$ cat src/rtl/rst_pkg.sv
// ---------------------------------------------------------------------------
// rst_pkg
// Shared definitions for the 6502 reset sequencer:
//   - sequencer state encoding
//   - reset-cause codes reported on rst_cause
//   - saturating 8-bit increment used for the reset counter
// ---------------------------------------------------------------------------
package rst_pkg;

  typedef enum logic [1:0] {
    ST_HOLD        = 2'b00,
    ST_WAIT_MEM    = 2'b01,
    ST_WAIT_PERIPH = 2'b10,
    ST_RUN         = 2'b11
  } rst_state_e;

  localparam logic [1:0] CAUSE_POR = 2'b00;
  localparam logic [1:0] CAUSE_BTN = 2'b01;
  localparam logic [1:0] CAUSE_WDT = 2'b10;

  // Increment that sticks at all-ones instead of wrapping.
  function automatic logic [7:0] sat_inc8(input logic [7:0] v);
    logic [7:0] r;
    if (v == 8'hFF) begin
      r = v;
    end else begin
      r = v + 8'd1;
    end
    return r;
  endfunction

endpackage

$ cat src/rtl/rst_delay_cnt.sv
// ---------------------------------------------------------------------------
// rst_delay_cnt
// Loadable down-counter with decrement enable and a zero flag.
// Ports:
//   clk        in   clock
//   rst        in   asynchronous active-high reset (counter -> RST_VAL)
//   load_i     in   load load_val_i (has priority over dec_i)
//   load_val_i in   value to load
//   dec_i      in   decrement by one
//   zero_o     out  counter currently equals zero
// ---------------------------------------------------------------------------
module rst_delay_cnt
  import rst_pkg::*;
#(
  parameter int CNT_WIDTH = 8,
  parameter int RST_VAL   = 0
) (
  input  logic                 clk,
  input  logic                 rst,
  input  logic                 load_i,
  input  logic [CNT_WIDTH-1:0] load_val_i,
  input  logic                 dec_i,
  output logic                 zero_o
);

  logic [CNT_WIDTH-1:0] cnt_q;
  logic [CNT_WIDTH-1:0] cnt_d;

  // Next count: load wins, then decrement, otherwise hold.
  always_comb begin
    cnt_d = cnt_q;
    if (load_i) begin
      cnt_d = load_val_i;
    end else if (dec_i) begin
      cnt_d = cnt_q - {{(CNT_WIDTH-1){1'b0}}, 1'b1};
    end else begin
      cnt_d = cnt_q;
    end
  end

  // Count register.
  always_ff @(posedge clk or posedge rst) begin
    if (rst) begin
      cnt_q <= CNT_WIDTH'(RST_VAL);
    end else begin
      cnt_q <= cnt_d;
    end
  end

  assign zero_o = (cnt_q == {CNT_WIDTH{1'b0}});

endmodule

$ cat src/rtl/reset_seq.sv
// ---------------------------------------------------------------------------
// reset_seq
// Reset sequencer for the 6502 system. Releases memory, then peripherals,
// then the CPU core, with spacing counted in clk_enable cycles. Button or
// watchdog requests restart the sequence from HOLD at any time.
// Ports:
//   clk          in   system clock
//   async_reset  in   asynchronous active-high reset
//   clk_enable   in   CPU phase enable; delay counting only when high
//   btn_reset    in   button reset request (level, synchronous)
//   wdt_req      in   watchdog reset request (pulse, synchronous)
//   mem_reset    out  reset to memory subsystem (active high)
//   periph_reset out  reset to peripherals (active high)
//   cpu_reset    out  reset to 6502 core (active high)
//   rst_done     out  sequence complete, system running
//   rst_cause    out  cause of last reset (00 POR, 01 button, 10 watchdog)
//   rst_count    out  saturating count of non-POR resets
// ---------------------------------------------------------------------------
module reset_seq
  import rst_pkg::*;
#(
  parameter int HOLD_CYCLES  = 8,
  parameter int MEM_DELAY    = 4,
  parameter int PERIPH_DELAY = 4,
  parameter int CNT_WIDTH    = 8
) (
  input  logic       clk,
  input  logic       async_reset,
  input  logic       clk_enable,
  input  logic       btn_reset,
  input  logic       wdt_req,
  output logic       mem_reset,
  output logic       periph_reset,
  output logic       cpu_reset,
  output logic       rst_done,
  output logic [1:0] rst_cause,
  output logic [7:0] rst_count
);

  localparam logic [CNT_WIDTH-1:0] HOLD_RELOAD   = CNT_WIDTH'(HOLD_CYCLES - 1);
  localparam logic [CNT_WIDTH-1:0] MEM_RELOAD    = CNT_WIDTH'(MEM_DELAY - 1);
  localparam logic [CNT_WIDTH-1:0] PERIPH_RELOAD = CNT_WIDTH'(PERIPH_DELAY - 1);

  rst_state_e state_q, state_d;
  logic       mem_q, mem_d;
  logic       periph_q, periph_d;
  logic       cpu_q, cpu_d;
  logic       done_q, done_d;
  logic [1:0] cause_q, cause_d;
  logic [7:0] count_q, count_d;
  logic       req_prev_q;

  logic                 req_s;
  logic                 cnt_load_s;
  logic [CNT_WIDTH-1:0] cnt_load_val_s;
  logic                 cnt_dec_s;
  logic                 cnt_zero_s;

  assign req_s = btn_reset | wdt_req;

  rst_delay_cnt #(
    .CNT_WIDTH (CNT_WIDTH),
    .RST_VAL   (HOLD_CYCLES - 1)
  ) u_cnt (
    .clk        (clk),
    .rst        (async_reset),
    .load_i     (cnt_load_s),
    .load_val_i (cnt_load_val_s),
    .dec_i      (cnt_dec_s),
    .zero_o     (cnt_zero_s)
  );

  // Next-state, output and counter-control logic; a request overrides expiry.
  always_comb begin
    state_d        = state_q;
    mem_d          = mem_q;
    periph_d       = periph_q;
    cpu_d          = cpu_q;
    done_d         = done_q;
    cause_d        = cause_q;
    count_d        = count_q;
    cnt_load_s     = 1'b0;
    cnt_load_val_s = HOLD_RELOAD;
    cnt_dec_s      = 1'b0;

    if (req_s) begin
      state_d        = ST_HOLD;
      cnt_load_s     = 1'b1;
      cnt_load_val_s = HOLD_RELOAD;
      mem_d          = 1'b1;
      periph_d       = 1'b1;
      cpu_d          = 1'b1;
      done_d         = 1'b0;
      cause_d        = btn_reset ? CAUSE_BTN : CAUSE_WDT;
      // A held button restarts HOLD each cycle but counts only once.
      if (!req_prev_q) begin
        count_d = sat_inc8(count_q);
      end else begin
        count_d = count_q;
      end
    end else if (clk_enable && (state_q != ST_RUN)) begin
      if (cnt_zero_s) begin
        case (state_q)
          ST_HOLD: begin
            state_d        = ST_WAIT_MEM;
            mem_d          = 1'b0;
            cnt_load_s     = 1'b1;
            cnt_load_val_s = MEM_RELOAD;
          end
          ST_WAIT_MEM: begin
            state_d        = ST_WAIT_PERIPH;
            periph_d       = 1'b0;
            cnt_load_s     = 1'b1;
            cnt_load_val_s = PERIPH_RELOAD;
          end
          ST_WAIT_PERIPH: begin
            state_d = ST_RUN;
            cpu_d   = 1'b0;
            done_d  = 1'b1;
          end
          default: begin
            // Unreachable encoding: fall back to a full reset sequence.
            state_d        = ST_HOLD;
            mem_d          = 1'b1;
            periph_d       = 1'b1;
            cpu_d          = 1'b1;
            done_d         = 1'b0;
            cnt_load_s     = 1'b1;
            cnt_load_val_s = HOLD_RELOAD;
          end
        endcase
      end else begin
        cnt_dec_s = 1'b1;
      end
    end else begin
      state_d = state_q;
    end
  end

  // State, output and bookkeeping registers.
  always_ff @(posedge clk or posedge async_reset) begin
    if (async_reset) begin
      state_q    <= ST_HOLD;
      mem_q      <= 1'b1;
      periph_q   <= 1'b1;
      cpu_q      <= 1'b1;
      done_q     <= 1'b0;
      cause_q    <= CAUSE_POR;
      count_q    <= 8'd0;
      req_prev_q <= 1'b0;
    end else begin
      state_q    <= state_d;
      mem_q      <= mem_d;
      periph_q   <= periph_d;
      cpu_q      <= cpu_d;
      done_q     <= done_d;
      cause_q    <= cause_d;
      count_q    <= count_d;
      req_prev_q <= req_s;
    end
  end

  assign mem_reset    = mem_q;
  assign periph_reset = periph_q;
  assign cpu_reset    = cpu_q;
  assign rst_done     = done_q;
  assign rst_cause    = cause_q;
  assign rst_count    = count_q;

endmodule

$ cat config.mk
export PLATFORM = asap7
export DESIGN_NAME = reset_seq
export DESIGN_NICKNAME = d
export VERILOG_FILES = /design/src/rtl/rst_pkg.sv /design/src/rtl/rst_delay_cnt.sv /design/src/rtl/reset_seq.sv
export SDC_FILE = /design/constraint.sdc
export NUM_CORES = 1
export LEC_CHECK = 0
export BUFFER_PORTS_ARGS = -buffer_cell BUFx2_ASAP7_75t_R
export CAP_MARGIN = 20
export CORE_MARGIN = 0.5
export CORE_UTILIZATION = 34
export CORNER = TC
export CTS_CLUSTER_SIZE = 14
export DETAILED_ROUTE_END_ITERATION = 12
export PLACE_DENSITY = 0.52
export SETUP_SLACK_MARGIN = 20.0
export SLEW_MARGIN = 20
export SYNTH_ARGS = -nofsm -noshare
export SYNTH_HDL_FRONTEND = slang
export SYNTH_HIERARCHICAL = 1
export SYNTH_MINIMUM_KEEP_SIZE = 0
export SYNTH_SLANG_ARGS = --single-unit
$ cat constraint.sdc
# times in ps, capacitances in fF
create_clock -name clk -period 350 [get_ports clk]
set_clock_uncertainty 15 [all_clocks]
set_input_delay 17.5 -clock clk [delete_from_list [all_inputs] [get_ports clk]]
set_output_delay 17.5 -clock clk [all_outputs]
set_load 2 [all_outputs]
==> results.ini, run 1 <==
[cells_and_area]
area_growth_pct = 28.7
finalCoreUtilization_pct = 44.5
nFillCells = 322
nets = 209
insertedDiodeCount = 0
fin_area_um2 = 25.4
fin_cells = 259
final_cell_mix = BUFx2 (32), TIEHIx1 (27), INVx1 (26)
final_common_cell = BUFx2
drive_gt1_share_pct = 34.5

[yosys]
yosys.area_share.adder_pct = 0
synth_flop_cell = DFFASRHQNx1
yosys.area_share.simple_pct = 20.8
async_flop_share_pct = 100
yosys_warnings = 33
synthCells = 136
synth_xor_area_share_pct = 5.91
synth_compound_area_share_pct = 16.4
synth_cell_types = 31
netlist_area_um2 = 19.7
synth_comb_area_leader = simple AND/OR/NAND/NOR gates
synth_top_area_cell = DFFASRHQNx1
syn_avg_cell_area_um2 = 0.145
synth_top_area_share_pct = 48.0
yosysSeqAreaShare_pct = 48.0
synth_area_leaders = DFFASRHQNx1 (48%), INVx1 (6.0%), AO21x1 (3.5%), AOI211x1 (3.5%), XNOR2x2 (3.2%)
yosys_register_bits = 25

[timing]
fin_ws_ps = 30.7
tns_ps = 0
setup_viol_count_final = 0
fmax_mhz = 3130
timing.hold.ws_ps = 3.33
period_needed_ps = 319
drv_slew = 0
slew_headroom_pct = 75.4
tightest_slew_ps = 78.7
rsz0062_at_grt = false
finalCritPeriodShare_pct = 91.2
finalHoldViolCount = 0

[cts]
cts_root_buf = BUFx2
cts.sinks = 25
clkTransAtPathRegs_ps = 45
cts_tree = done
clk_latency_ps = 51
cts_made_buffers = 3
cts_max_level = 1
clockBufferDepth = 2
cts_setup_buffers = 0

[routing]
vias = 1366
wl_m3_um = 178
routedWlPerCell_um = 1.27
wl_m4_um = 13
viasPerCell = 5.27
antenna_left = 0
drtIter0Drc = 20
totalWireLength_um = 329
drc = 0
dr.pass1.iters = 2
m2Wirelength_um = 131

[critical_path]
worstPathRequired_ps = 372
path_max_fanout = 9
path_class = reg2reg
slowest_stage = DFFASRHQNx1
crit_chain = AND4x2 -> AND5x1 -> AND3x2 -> OR2x2 -> BUFx3 -> AO21x1 -> OA22x2
start_kind = flop
critPathCaptureType = flop
max_stage_delay_ps = 67
cp_data_arrival_time_ps = 341

[global_route]
grt_pass1_wl_um = 581
overflow = 0
track_usage_pct = 5.94
grt_max_degree = 14
grt_pass1_vias = 1344

[power_and_ir_drop]
p_per_area_mw_per_mm2 = 5280
p_switching_uw = 41.1
p_clk_share_pct = 27.7
swShare_pct = 30.7
combPwrFrac_pct = 18.7
leakage_nw = 18.7
max-vdd-ir-drop_mv = 1.50
totalPowerFinal_uw = 134
p_seq_share_pct = 53.6
p_int_uw = 93.0

[floorplanning]
std_cell_rows = 28
io_pins = 19
start_util_pct = 34.5
core_um2 = 57.2
die_w_um = 8.62
die_y_um = 8.62
die_area_um2 = 74.3

[placed_design]
dp_hpwl_um = 259
dp_cells = 245
placed_cell_area_um2 = 24.4
pre_cts_ws_ps = 31.7
port_buffers = 18
gp_congestion = 0.506

[flow_run]
maxCapViolCount = 0

[min_path]
holdCritPathClass = in2reg

[status]
status = complete, no violations

==> kinds of logic after synthesis <==
family                 after synthesis
AO/OA/AOI/OAI                       28
other                                3
XOR/XNOR                             7
flip-flops                          25
AND/OR/NAND/NOR                     42
buffers and inverters               31
==> cell usage after synthesis, types with 3 or more instances <==
library cell and n:
XNOR2x1 3, OR2x2 3, AND4x1 4, NAND2x1 5, OAI21x1 4, XNOR2x2 4, AO21x1 8, AOI211x1 4
NOR2x1 5, OR3x1 3, AOI21x1 4, DFFASRHQNx1 25, INVx1 27, AND3x1 3, AND4x2 3, OA21x2 5
AND2x2 7
==> metal layers <==
| metal | GRT usage (%) | share of wire, % | vias up |
|---|---|---|---|
| M7 | 0 | 0 | - |
| M6 | 0 | 0 | 0 |
| M5 | 1.43 | 1.8 | 0 |
| M4 | 1.42 | 4.0 | 13 |
| M3 | 12.9 | 54 | 35 |
| M2 | 12.9 | 40 | 776 |
| M1 | - | - | 542 |
==> power groups by stage <==
stage	clock, mW	combinational, mW	sequential [mW]
3_3_place_gp	0	0.0231	0.0744
4_1_cts	0.0386	0.0252	0.0719
5_1_grt	0.0400	0.0267	0.0720
2_1_floorplan	0	0.0165	0.0753
6_report	0.0372	0.0251	0.0719
3_5_place_dp	0	0.0232	0.0745
==> critical path: cells and delay by family, from the launching register on <==
kind | cells | cell delay, ps
AO/OA/AOI/OAI | 2 | 38
buffers and inverters | 1 | 27
flip-flops | 1 | 67
AND/OR/NAND/NOR | 4 | 158
==> area by class of cell <==
type / instances / area [um^2] / share of cell area (%)
Sequential cell: 25 / 9.48 / 37.3
Multi-Input combinational cell: 77 / 8.53 / 33.6
Timing Repair Buffer: 37 / 2.83 / 11.1
Tap cell: 56 / 1.63 / 6.43
Tie cell: 32 / 1.40 / 5.51
Inverter: 28 / 1.25 / 4.93
Clock buffer: 4 / 0.292 / 1.15
==> worst paths after layout <==
check	startpoint	endpoint	slack, ps	depth (start not counted)
max in group asynchronous	async_reset	u_cnt/cnt_q[0]$_DFFE_PP1P_	257	5
min in group asynchronous	async_reset	u_cnt/cnt_q[7]$_DFFE_PP0P_	12	5
setup reg to reg	u_cnt/cnt_q[0]$_DFFE_PP1P_	u_cnt/cnt_q[5]$_DFFE_PP0P_	31	7
setup / recovery	u_cnt/cnt_q[0]$_DFFE_PP1P_	u_cnt/cnt_q[5]$_DFFE_PP0P_	31	7
hold / removal	clk_enable	state_q[0]$_DFFE_PP0P_	3	5
hold reg to reg	cpu_reset$_DFFE_PP1P_	cpu_reset$_DFFE_PP1P_	40	1
==> flip-flops by register name, indices dropped and copies added, names as in the netlist <==
register,cells
rst_done,1
rst_cause,2
mem_reset,1
u_cnt/cnt_q,8
periph_reset,1
cpu_reset,1
req_prev_q,1
state_q,2
rst_count,8
==> repair_timing <==
item / 4_1_cts / 5_1_grt
hold buffers: 10 / 0
resized for setup: 0 / 0
endpoints found under the hold margin: 36 / 0
Power figures use the tool's default switching activity.
==> run 2, diff against run 1 <==
Settings changed: PLACE_DENSITY 0.52 to not set, PLACE_DENSITY_LB_ADDON set to 0.1.
Clock period 350 ps to 260 ps, I/O delays scaled along.
==> results.ini, run 2 (synthesis results as in run 1) <==
[floorplanning]
start_util_pct = 34.5  ; unchanged
die_w_um = 8.62  ; unchanged
die_area_um2 = 74.3  ; unchanged
io_pins = 19  ; unchanged
std_cell_rows = 28  ; unchanged
core_um2 = 57.2  ; unchanged
die_y_um = 8.62  ; unchanged

[cts]
cts.sinks = 25  ; unchanged
cts_max_level = 1  ; unchanged
cts_tree = done
clk_latency_ps = 51  ; about the same
clkTransAtPathRegs_ps = 45  ; about the same
cts_root_buf = BUFx2
clockBufferDepth = 2  ; unchanged
cts_made_buffers = 3  ; unchanged

[timing]
rsz0062_at_grt = true
period_needed_ps = 290  ; -29.7 ps
fmax_mhz = 3450  ; +10%
slew_headroom_pct = 74.5  ; -0.93 points
finalCritPeriodShare_pct = 111  ; +20 points
tns_ps = -192  ; -192 ps
drv_slew = 0  ; unchanged
fin_ws_ps = -29.6  ; -60.3 ps
finalHoldViolCount = 0  ; unchanged
timing.hold.ws_ps = 2.39  ; -0.944 ps
tightest_slew_ps = 81.7  ; +2.99 ps
setup_viol_count_final = 8  ; +8

[routing]
drtIter0Drc = 17  ; -15%
wl_m4_um = 16  ; +23%
dr.pass1.iters = 2  ; unchanged
totalWireLength_um = 344  ; +4.6%
drc = 0  ; unchanged
wl_m3_um = 189  ; +6.2%
antenna_left = 0  ; unchanged
vias = 1468  ; +7.5%
routedWlPerCell_um = 1.22  ; -4.0%
m2Wirelength_um = 129  ; -1.5%
viasPerCell = 5.21  ; -1.3%

[power_and_ir_drop]
leakage_nw = 23.6  ; +26%
p_clk_share_pct = 31.7  ; +4.0 points
combPwrFrac_pct = 20.0  ; +1.3 points
p_switching_uw = 58.1  ; +41%
p_int_uw = 142  ; +52%
p_per_area_mw_per_mm2 = 7050  ; +34%
p_seq_share_pct = 48.3  ; -5.3 points
max-vdd-ir-drop_mv = 1.86  ; +24%
swShare_pct = 29.0  ; -1.6 points

[critical_path]
worstPathRequired_ps = 284  ; -87 ps
start_kind = flop
crit_path_start = u_cnt/cnt_q[1]$_DFFE_PP1P_
path_max_fanout = 7  ; -2
rr_startpoint = u_cnt/cnt_q[1]$_DFFE_PP1P_
cp_data_arrival_time_ps = 314  ; -27 ps
critPathCaptureType = flop
path_class = reg2reg

[placed_design]
pre_cts_ws_ps = -27.2  ; -58.9 ps
gp_congestion = 0.519  ; +2.6%
dp_hpwl_um = 274  ; +5.6%
placed_cell_area_um2 = 26.3  ; +7.9%
dp_cells = 261  ; +6.5%
port_buffers = 18  ; unchanged

[global_route]
grt_pass1_wl_um = 620  ; +6.7%
grt_pass1_vias = 1438  ; +7.0%
track_usage_pct = 6.40  ; +0.46 points
grt_max_degree = 15  ; +1
overflow = 0  ; unchanged

[min_path]
hp-start = clk_enable
holdCritPathClass = in2reg

[status]
status = finished with violations
violations = setup timing

[cells_and_area]
fin_cells = 282  ; +8.9%
insertedDiodeCount = 0  ; unchanged
drive_gt1_share_pct = 43.4  ; +8.9 points
area_growth_pct = 43.6
final_common_cell = BUFx2
fin_area_um2 = 28.3  ; +12%
final_cell_mix = BUFx2 (34), TIEHIx1 (27), BUFx3 (27)
nets = 232  ; +11%

[flow_run]
maxCapViolCount = 0  ; unchanged

run 2: metal layers:
metal | GRT usage, % | up-vias | share of wire [%]
M7 | 0 | - | 0
M6 | 0 | 0 | 0
M1 | - | 588 | -
M4 | 1.53 | 15 | 4.7
M5 | 2.00 | 0 | 2.6
M3 | 13.7 | 53 | 55
M2 | 13.8 | 812 | 38
run 2: final cells by class:
| class | count | area (um^2) |
|---|---|---|
| multi-input cells | 77 | 9.27 |
| clock buffers | 4 | 0.423 |
| well taps | 56 | 1.63 |
| fillers | 356 | 28.8 |
| inverters | 28 | 1.25 |
| tie cells | 32 | 1.40 |
| repair buffers | 60 | 4.88 |
| flip-flops and latches | 25 | 9.48 |
run 2: what timing repair did:
action                     4_1_cts  5_1_grt
setup buffers                    3        1
hold buffers                    13        0
gates resized for setup          4        2
pin swaps                        9        6
setup endpoints to repair       16       15
hold endpoints to repair        34        0
cloned                           0        0
run 2: path summary, 6_finish.rpt:
check | end | slack (ps) | cells past startpoint
setup / recovery | u_cnt/cnt_q[3]$_DFFE_PP0P_ | -30 | 7
max in group asynchronous | u_cnt/cnt_q[2]$_DFFE_PP1P_ | 173 | 5
setup reg to reg | u_cnt/cnt_q[3]$_DFFE_PP0P_ | -30 | 7
hold reg to reg | cpu_reset$_DFFE_PP1P_ | 40 | 1
min in group asynchronous | u_cnt/cnt_q[7]$_DFFE_PP0P_ | 7 | 5
hold / removal | state_q[1]$_DFFE_PP0P_ | 2 | 5
run 2: through the flow:
stage                     util [%]  power [mW]
after CTS                     49.3       0.202
after detailed placement      46.0       0.135
final                         49.6       0.200
after global placement        46.0       0.135
after floorplan                  -       0.124
after global routing          49.6       0.207
run 2: critical path, stage by stage (launching register included):
cell and delay [ps]:
DFFASRHQNx1 70, AND4x2 26, AND5x2 25, INVx1 9, AND4x2 46, AND4x2 45, XNOR2x1 23, AO21x1 18
run 2: power by group through the flow:
stage | sequential, mW | clock (mW) | combinational (mW)
2_1_floorplan | 0.102 | 0 | 0.0224
3_3_place_gp | 0.100 | 0 | 0.0349
3_5_place_dp | 0.100 | 0 | 0.0350
4_1_cts | 0.0966 | 0.0653 | 0.0399
5_1_grt | 0.0968 | 0.0682 | 0.0423
6_report | 0.0966 | 0.0633 | 0.0399
==> run 3, diff against run 2 <==
Settings changed: ABC_AREA set to 1.
==> results.ini, run 3 <==
[status]
status = finished with violations
violations = setup timing

[yosys]
syn_avg_cell_area_um2 = 0.142  ; -2.3%
synth_top_area_cell = DFFASRHQNx1
yosys_register_bits = 25  ; unchanged
netlist_area_um2 = 21.3  ; +7.8%
synth_area_leaders = DFFASRHQNx1 (45%), NAND2x1 (7.8%), OAI21x1 (5.5%), XOR2x2 (5.3%), INVx1 (5.1%)
synthCells = 150  ; +10%
synth_flop_cell = DFFASRHQNx1
yosysSeqAreaShare_pct = 44.6  ; -3.5 points
synth_top_area_share_pct = 44.6  ; -3.5 points
synth_common_cells = DFFASRHQNx1 (25), INVx1 (25), NAND2x1 (19)
synth_cell_types = 27  ; -13%
async_flop_share_pct = 100  ; unchanged
yosys_warnings = 33  ; unchanged

[routing]
totalWireLength_um = 381  ; +11%
drtIter0Drc = 3  ; -14
dr.pass1.iters = 2  ; unchanged
routedWlPerCell_um = 1.27  ; +4.1%
antenna_left = 0  ; unchanged
vias = 1521  ; +3.6%
drc = 0  ; unchanged
viasPerCell = 5.07  ; -2.6%

[cts]
clkTransAtPathRegs_ps = 48  ; +3 ps
cts_made_buffers = 3  ; unchanged
clockBufferDepth = 2  ; unchanged
cts_tree = done
cts.sinks = 25  ; unchanged
cts_root_buf = BUFx2
clk_latency_ps = 53  ; +2 ps
cts_max_level = 1  ; unchanged

[placed_design]
placed_cell_area_um2 = 27.3  ; +3.5%
gp_congestion = 0.505  ; -2.8%
dp_hpwl_um = 292  ; +6.8%
pre_cts_ws_ps = -45.5  ; -18.4 ps
port_buffers = 18  ; unchanged

[timing]
drv_slew = 0  ; unchanged
finalHoldViolCount = 0  ; unchanged
slew_headroom_pct = 64.5  ; -10 points
fmax_mhz = 3300  ; -4.4%
rsz0062_at_grt = true
finalCritPeriodShare_pct = 116  ; +5.1 points
setup_viol_count_final = 14  ; +6
timing.hold.ws_ps = 4.71  ; +2.32 ps
tightest_slew_ps = 114  ; +31.9 ps
fin_ws_ps = -42.8  ; -13.2 ps
period_needed_ps = 303  ; +13.2 ps

[critical_path]
cp_data_arrival_time_ps = 327  ; +13 ps
slowest_stage = DFFASRHQNx1
worstPathRequired_ps = 284  ; about the same
max_stage_delay_ps = 77  ; +7 ps
cpLargestDelayFamily = simple AND/OR/NAND/NOR gates
reg2reg_slack_ps = -43  ; -13 ps
start_kind = flop
crit_buf_inv = 2  ; +1
path_max_fanout = 4  ; -3
critPathCaptureType = flop
path_class = reg2reg
crit_chain = NAND2x2 -> NOR2x1 -> NAND2x1 -> NOR2x1 -> NAND2x2 -> OAI21x1 -> BUFx6f -> NOR2x2 -> INVx2 -> OA21x2 -> NAND2x1

[floorplanning]
std_cell_rows = 29  ; +3.6%
die_w_um = 8.91  ; +3.4%
die_y_um = 8.91  ; +3.4%
io_pins = 19  ; unchanged
core_um2 = 61.3  ; +7.3%
start_util_pct = 34.7  ; +0.16 points
die_area_um2 = 79.4  ; +6.8%

[min_path]
holdCritPathClass = in2reg

[power_and_ir_drop]
max-vdd-ir-drop_mv = 3.01  ; +62%
p_per_area_mw_per_mm2 = 10500  ; +49%
leakage_nw = 22.4  ; -5.0%

[global_route]
overflow = 0  ; unchanged
busiest_layer = M2
track_usage_pct = 6.59  ; +0.19 points
m2_usage_pct = 15.0  ; +1.2 points
grt_pass1_wl_um = 659  ; +6.3%
use_m4_pct = 1.37  ; -0.16 points
grt_use_m3_pct = 13.7  ; -0.062 points
grt_max_degree = 16  ; +1
grt_pass1_vias = 1517  ; +5.5%

[cells_and_area]
nets = 248  ; +6.9%
area_growth_pct = 40.2
final_cell_mix = BUFx2 (33), TIEHIx1 (27), DFFASRHQNx1 (25), BUFx3 (25), INVx1 (23)
final_common_cell = BUFx2
insertedDiodeCount = 0  ; unchanged
drive_gt1_share_pct = 40.5  ; -2.9 points
fin_area_um2 = 29.8  ; +5.2%

[flow_run]
maxCapViolCount = 0  ; unchanged

run 3: cell types whose count changed after synthesis, moves of 3 or more:
cell,before,now
NAND2x1,5,19
AOI211x1,4,0
AO22x1,0,3
AND4x2,3,0
AND2x2,7,3
OAI21x1,4,10
INVx2,1,5
NOR2x1,5,9
XOR2x2,0,7
AND4x1,4,0
NOR2x2,0,3
XNOR2x1,3,0
run 3: what timing repair did:
| item | CTS | global route |
|---|---|---|
| pin swaps | 13 | 8 |
| endpoints found under the setup margin | 16 | 15 |
| hold buffers | 12 | 0 |
| resized for setup | 5 | 1 |
| hold endpoints to repair | 27 | 0 |
| setup buffers | 7 | 4 |
run 3: logic make-up (layout without fill, tap and decap cells):
family	Yosys count	in the layout	synth area share (%)
xor gates and xnor gates	11	11	8.43
other	3	32	0.617
buffers and inverters	32	95	7.75
AOI/OAI and AO/OA	33	33	18.0
DFF	25	25	44.6
and+or+nand+nor	46	46	20.6
run 3: per-stage QoR:
step           TNS (ps)  total power, mW  util, %  instances
2_1_floorplan      -431            0.215        -        179
3_3_place_gp       -310            0.244     44.4        273
3_5_place_dp       -316            0.246     44.4        273
4_1_cts            -443            0.308     47.9        296
5_1_grt            -512            0.326     48.6        300
6_report           -391            0.313     48.6        300
run 3: final cells by class:
type | instances | area [um^2]
tap | 58 | 1.69
clock inverter | 1 | 0.0875
inverter | 30 | 1.41
multi-input combinational | 90 | 10.3
clock buffer | 3 | 0.219
tie | 32 | 1.40
timing repair buffer | 61 | 5.22
sequential | 25 | 9.48
fill | 354 | 31.5
run 3: routing by layer:
metal / part of all wire, % / wire length, um
M7: 0 / 0
M5: 2.1 / 8
M4: 5.2 / 20
M3: 51 / 193
M2: 41 / 158
M6: 0 / 0
run 3: worst paths after layout:
kind	start	endpoint	cells past startpoint
max in group asynchronous	async_reset	rst_count[6]$_DFFE_PP0P_	7
max	u_cnt/cnt_q[1]$_DFFE_PP1P_	u_cnt/cnt_q[5]$_DFFE_PP0P_	11
min reg2reg	rst_done$_DFFE_PP0P_	rst_done$_DFFE_PP0P_	1
max reg2reg	u_cnt/cnt_q[1]$_DFFE_PP1P_	u_cnt/cnt_q[5]$_DFFE_PP0P_	11
min in group asynchronous	async_reset	u_cnt/cnt_q[1]$_DFFE_PP1P_	6
min	wdt_req	rst_count[7]$_DFFE_PP0P_	4
run 3: report_power, final:
| part | total, mW | internal [mW] | leakage [nW] | switching (mW) |
|---|---|---|---|---|
| Combinational | 0.143 | 0.0722 | 17.9 | 0.0708 |
| Clock | 0.0518 | 0.0140 | 0.307 | 0.0378 |
| Sequential | 0.118 | 0.106 | 4.26 | 0.0123 |
run 3: worst register-to-register path, stage delays in order, from the launching register on:
cell and delay [ps]:
DFFASRHQNx1 77, NAND2x2 22, NOR2x1 16, NAND2x1 18, NOR2x1 21, NAND2x2 16, OAI21x1 17, BUFx6f 26
NOR2x2 15, INVx2 11, OA21x2 25, NAND2x1 10
